**config.mk**
```make
export PLATFORM = ihp-sg13g2
export DESIGN_NAME = spi_reg_bank_flat
export DESIGN_NICKNAME = d
export VERILOG_FILES = /design/src/rtl/spi_reg_bank_if.sv /design/src/rtl/spi_reg_bank.sv /design/src/flat_wrapper.sv
export SDC_FILE = /design/constraint.sdc
export NUM_CORES = 2
export LEC_CHECK = 0
export ABC_CLOCK_PERIOD_IN_PS = 2600
export BUFFER_PORTS_ARGS = -buffer_cell sg13g2_buf_2
export CAP_MARGIN = 20
export CELL_PAD_IN_SITES_DETAIL_PLACEMENT = 0
export CELL_PAD_IN_SITES_GLOBAL_PLACEMENT = 1
export CORE_MARGIN = 20
export CORE_UTILIZATION = 25
export DETAILED_ROUTE_END_ITERATION = 7
export PLACE_DENSITY_LB_ADDON = 0.1
export SLEW_MARGIN = 20
export SYNTH_ARGS = -nofsm -noshare
export SYNTH_HDL_FRONTEND = slang
export SYNTH_SLANG_ARGS = --single-unit
```
**constraint.sdc**
```tcl
create_clock -name clk -period 2.6 [get_ports clk]
set_clock_uncertainty 0.05 [all_clocks]
set_input_delay 0.39 -clock clk [delete_from_list [all_inputs] [get_ports clk]]
set_output_delay 0.39 -clock clk [all_outputs]
set_load 0.01 [all_outputs]
```
**src/rtl/spi_reg_bank_if.sv**
```systemverilog
// Byte-level handshake between spi_slave (master side) and the register bank (slave side).
interface spi_reg_bank_if;
    logic       ss;
    logic [7:0] rx_data;
    logic       rx_dv;
    logic [7:0] tx_data;
    logic       tx_we;
    logic       tx_halt;

    modport master (output ss, rx_data, rx_dv, tx_halt, input tx_data, tx_we);
    modport slave  (input ss, rx_data, rx_dv, tx_halt, output tx_data, tx_we);
endinterface

```
**src/rtl/spi_reg_bank.sv**
```systemverilog
// SPI-addressed register bank: command byte + MSB-first multi-byte register data,
// auto-incrementing address, hardware write port and atomic (snapshotted) reads.
module spi_reg_bank #(
    parameter int NUM_REGS  = 8,
    parameter int REG_WIDTH = 64,
    parameter int ADDR_W    = 3
) (
    input  logic                          clk,
    input  logic                          rst,
    spi_reg_bank_if.slave                 spi,
    input  logic                          hw_we,
    input  logic [ADDR_W-1:0]             hw_addr,
    input  logic [REG_WIDTH-1:0]          hw_d,
    output logic [NUM_REGS*REG_WIDTH-1:0] regs_q,
    output logic                          spi_wr_stb,
    output logic [ADDR_W-1:0]             spi_wr_addr,
    output logic                          tx_underrun
);
    localparam int BYTES = REG_WIDTH / 8;
    localparam int CNT_W = (BYTES > 1) ? $clog2(BYTES) : 1;

    typedef enum logic [2:0] {
        S_IDLE, S_CMD, S_WRITE, S_RD_LOAD, S_RD_WAIT, S_INVALID
    } state_e;

    state_e                             state_q;
    logic [ADDR_W-1:0]                  addr_q, wr_addr_q;
    logic [CNT_W-1:0]                   cnt_q;
    logic [REG_WIDTH-1:0]               wsh_q, shadow_q;
    logic [7:0]                         tx_data_q;
    logic                               tx_pend_q, wr_stb_q, underrun_q, inv_rd_q;
    logic [NUM_REGS-1:0][REG_WIDTH-1:0] bank_q, bank_d;

    logic                 last_byte, tx_fire, spi_commit;
    logic [ADDR_W-1:0]    addr_inc;
    logic [REG_WIDTH-1:0] wsh_nxt, rd_src;
    logic [CNT_W-1:0]     byte_idx;
    logic [7:0]           rd_byte;

    assign last_byte  = (cnt_q == CNT_W'(BYTES - 1));
    assign addr_inc   = (addr_q == ADDR_W'(NUM_REGS - 1)) ? '0 : addr_q + 1'b1;
    assign tx_fire    = tx_pend_q & ~spi.tx_halt;
    assign spi_commit = (state_q == S_WRITE) && !spi.ss && spi.rx_dv && last_byte;
    assign wsh_nxt    = (wsh_q << 8) | REG_WIDTH'(spi.rx_data);

    // Byte 0 reads the live register (it is snapshotted in the same edge);
    // the rest come from the shadow so hw updates cannot tear a register.
    assign rd_src   = (cnt_q == '0) ? bank_q[addr_q] : shadow_q;
    assign byte_idx = CNT_W'(BYTES - 1) - cnt_q;
    assign rd_byte  = rd_src[{byte_idx, 3'b000} +: 8];

    assign spi.tx_data  = tx_data_q;
    assign spi.tx_we    = tx_fire;
    assign regs_q       = bank_q;
    assign spi_wr_stb   = wr_stb_q;
    assign spi_wr_addr  = wr_addr_q;
    assign tx_underrun  = underrun_q;

    // SPI commit has priority over a same-cycle hw write to the same register.
    always_comb begin
        bank_d = bank_q;
        for (int i = 0; i < NUM_REGS; i++) begin
            if (spi_commit && addr_q == ADDR_W'(i))
                bank_d[i] = wsh_nxt;
            else if (hw_we && hw_addr == ADDR_W'(i))
                bank_d[i] = hw_d;
        end
    end

    always_ff @(posedge clk or negedge rst) begin
        if (!rst) bank_q <= '0;
        else      bank_q <= bank_d;
    end

    always_ff @(posedge clk or negedge rst) begin
        if (!rst) begin
            state_q    <= S_IDLE;
            addr_q     <= '0;
            wr_addr_q  <= '0;
            cnt_q      <= '0;
            wsh_q      <= '0;
            shadow_q   <= '0;
            tx_data_q  <= 8'h00;
            tx_pend_q  <= 1'b0;
            wr_stb_q   <= 1'b0;
            underrun_q <= 1'b0;
            inv_rd_q   <= 1'b0;
        end else begin
            wr_stb_q   <= 1'b0;
            underrun_q <= 1'b0;
            if (tx_fire) tx_pend_q <= 1'b0;

            if (spi.ss && state_q != S_IDLE) begin
                state_q   <= S_IDLE;
                tx_pend_q <= 1'b0;
                cnt_q     <= '0;
            end else begin
                case (state_q)
                    S_IDLE: if (!spi.ss) begin
                        state_q <= S_CMD;
                        cnt_q   <= '0;
                    end
                    S_CMD: if (spi.rx_dv) begin
                        addr_q   <= ADDR_W'(spi.rx_data[6:0]);
                        inv_rd_q <= spi.rx_data[7];
                        cnt_q    <= '0;
                        if (int'(spi.rx_data[6:0]) >= NUM_REGS) begin
                            state_q <= S_INVALID;
                            if (spi.rx_data[7]) begin
                                tx_data_q <= 8'hFF;
                                tx_pend_q <= 1'b1;
                            end
                        end else begin
                            state_q <= spi.rx_data[7] ? S_RD_LOAD : S_WRITE;
                        end
                    end
                    S_WRITE: if (spi.rx_dv) begin
                        wsh_q <= wsh_nxt;
                        if (last_byte) begin
                            cnt_q     <= '0;
                            addr_q    <= addr_inc;
                            wr_stb_q  <= 1'b1;
                            wr_addr_q <= addr_q;
                        end else begin
                            cnt_q <= cnt_q + 1'b1;
                        end
                    end
                    // Wait until the previous byte has gone out before overwriting tx_data.
                    S_RD_LOAD: if (!tx_pend_q || !spi.tx_halt) begin
                        if (cnt_q == '0) shadow_q <= bank_q[addr_q];
                        tx_data_q <= rd_byte;
                        tx_pend_q <= 1'b1;
                        state_q   <= S_RD_WAIT;
                    end
                    S_RD_WAIT: if (spi.rx_dv) begin
                        if (tx_pend_q && spi.tx_halt) underrun_q <= 1'b1;
                        if (last_byte) begin
                            cnt_q  <= '0;
                            addr_q <= addr_inc;
                        end else begin
                            cnt_q <= cnt_q + 1'b1;
                        end
                        state_q <= S_RD_LOAD;
                    end
                    S_INVALID: if (spi.rx_dv && inv_rd_q) begin
                        if (tx_pend_q && spi.tx_halt) underrun_q <= 1'b1;
                        tx_data_q <= 8'hFF;
                        tx_pend_q <= 1'b1;
                    end
                    default: state_q <= S_IDLE;
                endcase
            end
        end
    end
endmodule

```
**src/flat_wrapper.sv**
```systemverilog
// flat-port wrapper written by rule: the top's interface ports become plain ports
module spi_reg_bank_flat 
#(
    parameter int NUM_REGS  = 8,
    parameter int REG_WIDTH = 64,
    parameter int ADDR_W    = 3
)
  (clk, rst, hw_we, hw_addr, hw_d, regs_q, spi_wr_stb, spi_wr_addr, tx_underrun, spi_ss, spi_rx_data, spi_rx_dv, spi_tx_halt, spi_tx_data, spi_tx_we);
  spi_reg_bank_if spi_i ();
  input  logic clk;
  input  logic rst;
  input  logic hw_we;
  input  logic [ADDR_W-1:0] hw_addr;
  input  logic [REG_WIDTH-1:0] hw_d;
  output logic [NUM_REGS*REG_WIDTH-1:0] regs_q;
  output logic spi_wr_stb;
  output logic [ADDR_W-1:0] spi_wr_addr;
  output logic tx_underrun;
  input wire logic [$bits(spi_i.ss)-1:0] spi_ss;
  input wire logic [$bits(spi_i.rx_data)-1:0] spi_rx_data;
  input wire logic [$bits(spi_i.rx_dv)-1:0] spi_rx_dv;
  input wire logic [$bits(spi_i.tx_halt)-1:0] spi_tx_halt;
  output wire logic [$bits(spi_i.tx_data)-1:0] spi_tx_data;
  output wire logic [$bits(spi_i.tx_we)-1:0] spi_tx_we;
  assign spi_i.ss = spi_ss;
  assign spi_i.rx_data = spi_rx_data;
  assign spi_i.rx_dv = spi_rx_dv;
  assign spi_i.tx_halt = spi_tx_halt;
  assign spi_tx_data = spi_i.tx_data;
  assign spi_tx_we = spi_i.tx_we;
  spi_reg_bank #(.NUM_REGS(NUM_REGS), .REG_WIDTH(REG_WIDTH), .ADDR_W(ADDR_W)) u_core (.clk(clk), .rst(rst), .spi(spi_i), .hw_we(hw_we), .hw_addr(hw_addr), .hw_d(hw_d), .regs_q(regs_q), .spi_wr_stb(spi_wr_stb), .spi_wr_addr(spi_wr_addr), .tx_underrun(tx_underrun));
endmodule
```
; ---- Word-level counts from Yosys, hierarchy flattened
; Cells that the tools add are included.
; Widths: inputs -> output; s select.
[totals]
regBits = 656
output_inout_bits = 526
wordCells = 175
[classes]
n_addsub = 3
order_cmp = 2
n_eq_ne = 33
shifts = 1
n_mux = 61
bitwise_logic = 4
n_reduce_logical = 52
[op_table]
columns = cell, n
row1 = $mux 64, 18
row2 = $bmux 64 s3, 1
row3 = $or 64x8->64, 1
row4 = $shiftx 64x7->8, 1
row5 = $mux 3, 15
row6 = $mux 8, 5
row7 = $eq 3x3->1 const B, 11
row8 = $pmux 8 s3, 1
row9 = $logic_and 1x1->1, 22
row10 = $eq 3x2->1 const B, 6
row11 = $reduce_bool 2->1, 9
row12 = $mux 1, 16
row13 = $pmux 3 s5, 1
row14 = $logic_not 3->1, 4
row15 = $ne 2x1->1 const B, 6
row16 = $reduce_and 5->1, 2
row17 = $eq 3x1->1 const B, 3
row18 = $ne 3x2->1 const B, 3
row19 = $pmux 3 s3, 1
row20 = $reduce_and 3->1, 3
row21 = $reduce_and 4->1, 2
row22 = $ge 7x4->1 const B, 1
row23 = $reduce_and 7->1, 1
row24 = $add 3x1->3 const B, 2
row25 = 14 further kinds, 21

; ---- Longest topological paths before layout
[depth]
ltp_word = 8
depth_mapped = 11
depth_no_buf = 5

; ---- Worst setup path before layout
; No wires, ideal clock.
[synth_timing]
path_type = input to register
startpoint = input spi_rx_dv
endpoint = register u_core.bank_q (netlist bit u_core.regs_q[248])
setup_ns = 0.118
arrival_time_ns = 1.447
required_time_ns = 2.432
path_slack_ns = 0.985
stages = 10
path_cell_list = buf_4 > nand2b_1 > or4_1 > buf_4 > buf_8 > or3_1 > buf_8 > buf_16 > buf_16 > mux2_1
[synth_between]
elab_chain_cells = 4
word_cells_on_any_way = 5
[synth_lines]
columns = item, line
row1 = from (decl), flat_wrapper.sv:21  ; input wire logic [$bits(spi_i.rx_dv)-1:0] spi_rx_dv;
row2 = $logic_and 1x1->1 (*) (2 in series), spi_reg_bank.sv:43  ; assign spi_commit = (state_q == S_WRITE) && !spi.ss && spi.rx_dv && last_byte;
row3 = $logic_and 1x1->1 (*), spi_reg_bank.sv:63  ; if (spi_commit && addr_q == ADDR_W'(i))
row4 = $mux 64 / $reduce_bool 2->1 (equally long branches), n/a
row5 = to (signal assigned), spi_reg_bank.sv:72  ; else bank_q <= bank_d;
row6 = to (decl), spi_reg_bank.sv:32  ; logic [NUM_REGS-1:0][REG_WIDTH-1:0] bank_q, bank_d;
; Every way passes the cells marked *; elsewhere a longest branch is shown, timed or not.
; A chain may end at the register's enable or synchronous reset.

; ---- Final worst setup path
[layout_timing]
startpoint = register u_core.cnt_q[1]
endpoint = register u_core.bank_q (netlist bit u_core.regs_q[98])
[layout_between]
elab_chain_cells = 4
word_cells_on_any_way = 5
[layout_lines]
columns = item, line
row1 = from (decl), spi_reg_bank.sv:28  ; logic [CNT_W-1:0] cnt_q;
row2 = from (signal assigned), spi_reg_bank.sv:125  ; cnt_q <= cnt_q + 1'b1;
row3 = from (signal assigned), spi_reg_bank.sv:141  ; cnt_q <= cnt_q + 1'b1;
row4 = $eq 3x3->1 (*), spi_reg_bank.sv:40  ; assign last_byte = (cnt_q == CNT_W'(BYTES - 1));
row5 = $logic_and 1x1->1 (*), spi_reg_bank.sv:43
row6 = $logic_and 1x1->1 (*), spi_reg_bank.sv:63
row7 = $mux 64 / $reduce_bool 2->1 (equally long branches), n/a
; Marks and branches as above.

==> run_results.csv <==
group,metric,value,unit
global_route,grt_pass1_wl,307000,um
setup_path,cp-end-kind,"flop",
clock_tree,cts_tree,"built",
drt,drt_wl_total,230000,um
place,dp_hpwl,185000,um
synth,synth_area_leaders,"dfrbpq_1 49%, mux2_1 20%, mux4_1 7.9%",
drt,drt_iter0_markers,1007,
timing,finalSetupViolCount,0,
run,maxCapViolCount,0,
setup_path,critPathMaxStageDelay,0.42,ns
setup_path,crit_path_max_fanout,8,
clock_tree,cts_sinks,648,
place,io_buffer_count,606,
timing,setup_tns,0,ns
synth,synth_seq_area_share,49.4,%
clock_tree,cts_made_buffers,98,
drt,num_vias,26300,
timing,hold_viol,0,
die,io-pin-count,607,
synth,syn_inst,3068,
drt,wl_per_cell,57.6,um
layout,fin_util,29.8,%
worst_hold_path,min_path_type,"in2reg",
global_route,grt_pass1_vias,29100,
clock_tree,cts_resized,0,
clock_tree,clock_path_buffers,3,
global_route,grt_max_degree,17,
timing,fin_crit_sh,75.7,%
global_route,grt_use_total,9.72,%
layout,fin_nets,4066,
synth,synthTopCellsByCount,"714 x mux2_1, 648 x dfrbpq_1, 383 x a21oi_1, 221 x buf_1, 156 x nand2_1",
setup_path,path_class,"reg2reg",
die,start_util,25.2,%
place,gp_congestion,0.565,
drt,ant_nets,0,
setup_path,cp.arrival,2.16,ns
synth,synth_ff_type,"dfrbpq_1",
pwr,ir_drop,7340,uV
clock_tree,h-tree-depth,4,
setup_path,critical_path.cell_chain,"nand3_1 > or4_1 > buf_1 > or4_1 > buf_4 > buf_2 > mux2_1",
layout,antenna_cells,0,
status,status,"finished with violations",
synth,yosysWarningCount,1,
setup_path,crit_required,2.79,ns
global_route,overflow,0,
setup_path,r2r_slack,0.63,ns
die,fp.dieH,547,um
layout,fill_cells,16700,
drt,drc,0,
timing,fin_crit,1.97,ns
drt,viasPerCell,6.59,
clock_tree,worstSkewPairLatency,0.36,ns
layout,syn2layout_area_growth,18.2,%
timing,max_slew_margin,77.9,%
clock_tree,clk_pin_slew,0.03,ns
synth,syn_area,64300,um2
pwr,leakage,11700,nW
synth,yosysMostFrequentCell,"mux2_1",
status,violations,"fanout limit",
synth,synth_top_area_cell,"dfrbpq_1",
timing,rsz0062_at_grt,"false",
clock_tree,hold_buffers,0,
timing,tightestPinTransition,0.555,ns
synth,syn_nets,3149,
global_route,antenna_found_initial,3,
timing,clock.fmax,0.508,GHz
layout,drive_above_1_share,21.8,%
drt,dr.pass1.iters,4,
die,die_area,299000,um2
clock_tree,cts_root_buf,"buf_16",
die,rows,133,
pwr,powerDensity,453,nW/um2
die,die_width,547,um
timing,drv_fanout,1,
die,core_area,255000,um2
synth,synthDistinctLibCells,31,
setup_path,crit_top_cell,"or4_1",
synth,avgSynthCellArea,20.9,um2
setup_path,critPathSlowestCell,"or4_1",
timing,maxSlewViolCount,0,
die,n_tap_cell,0,
synth,yosys.area.top_type_share,49.4,%
synth,synth-seq-cells,648,
setup_path,start_kind,"flop",
clock_tree,post-cts-setup-buffer-count,0,
kinds of logic (layout without fill, tap and decap cells):
group           after synthesis  in the layout  share of synthesized area (%)
compound gates              550            550                           7.83
xor+xnor                      1              1                         0.0226
buf+inv                     391           1321                           6.46
flops                       648            648                           49.4
mux                         847            847                           28.0
simple gates                631            631                           8.23
per-layer routing:
metal	vias to the layer above	GRT usage (%)	wire length, um
Metal4	0	0.0221	1110
Metal2	12900	20.5	109000
Metal5	-	0	0
Metal3	147	18.5	120000
Metal1	13300	-	-
final cells by class:
type / count / area (um2) / share of cell area (%)
multi-input combinational: 2029 / 28400 / 37.3
timing repair buffer: 1197 / 10700 / 14.0
sequential: 648 / 31700 / 41.8
inverter: 11 / 59.9 / 0.0788
clock buffer: 113 / 5130 / 6.75
where the power goes:
group	internal [W]	switching (W)	total [W]
Combinational	0.00388	0.00340	0.00728
Clock	0.00631	0.00342	0.00974
Sequential	0.0159	0.00147	0.0174
registers in the layout, summed over array words and instances, names as in the netlist:
signal,count
u_core.regs_q,512
u_core.state_q,3
u_core.spi_wr_stb,1
u_core.tx_pend_q,1
u_core.addr_q,3
u_core.spi_wr_addr,3
u_core.wsh_q,56
u_core.shadow_q,56
u_core.spi.tx_data,8
u_core.cnt_q,3
u_core.inv_rd_q,1
u_core.tx_underrun,1
cell usage in the layout, fill, tap and decap left out, types with 3 or more instances in the layout:
cell type,count
a21o_1,4
a21oi_1,383
a22oi_1,10
and2_1,118
and3_1,3
and4_1,4
buf_1,443
buf_16,117
buf_2,695
buf_4,36
buf_8,19
dfrbpq_1,648
inv_1,11
mux2_1,714
mux4_1,133
nand2_1,156
nand2b_1,10
nand3_1,7
nor2_1,150
nor2b_1,146
nor3_1,17
nor4_1,4
o21ai_1,151
or3_1,6
or4_1,3
critical path: cells and delay by family (launching register included):
family	cells	cell delay (ns)
mux	1	0.14
flops	1	0.29
buf+inv	3	0.48
simple gates	3	0.89
stage by stage:
step / area (um2) / hold slack [ns] / cells / setup WS [ns] / total power [W]
finish: 76000 / 0.165 / 3998 / 0.633 / 0.0344
global route: 76000 / 0.0282 / 3998 / 0.402 / 0.0357
CTS: 76000 / 0.0430 / 3998 / 0.554 / 0.0347
detailed placement: 70800 / 0.227 / 3885 / 0.361 / 0.0249
global placement: 70800 / 0.224 / 3885 / 0.378 / 0.0250
floorplan: 64300 / 0.211 / 3068 / 0.985 / 0.0210
final timing paths:
check / start / end / depth (start not counted)
max: u_core.cnt_q[1]$_DFFE_PN0P_ / u_core.regs_q[98]$_DFFE_PN0P_ / 7
min: spi_rx_data[1] / u_core.regs_q[385]$_DFFE_PN0P_ / 3
max reg2reg: u_core.cnt_q[1]$_DFFE_PN0P_ / u_core.regs_q[98]$_DFFE_PN0P_ / 7
min reg2reg: u_core.shadow_q[23]$_DFFE_PN0P_ / u_core.shadow_q[23]$_DFFE_PN0P_ / 2
max in group asynchronous: rst / u_core.regs_q[402]$_DFFE_PN0P_ / 5
min in group asynchronous: rst / u_core.regs_q[79]$_DFFE_PN0P_ / 2
(Power assumes the default switching activity.)
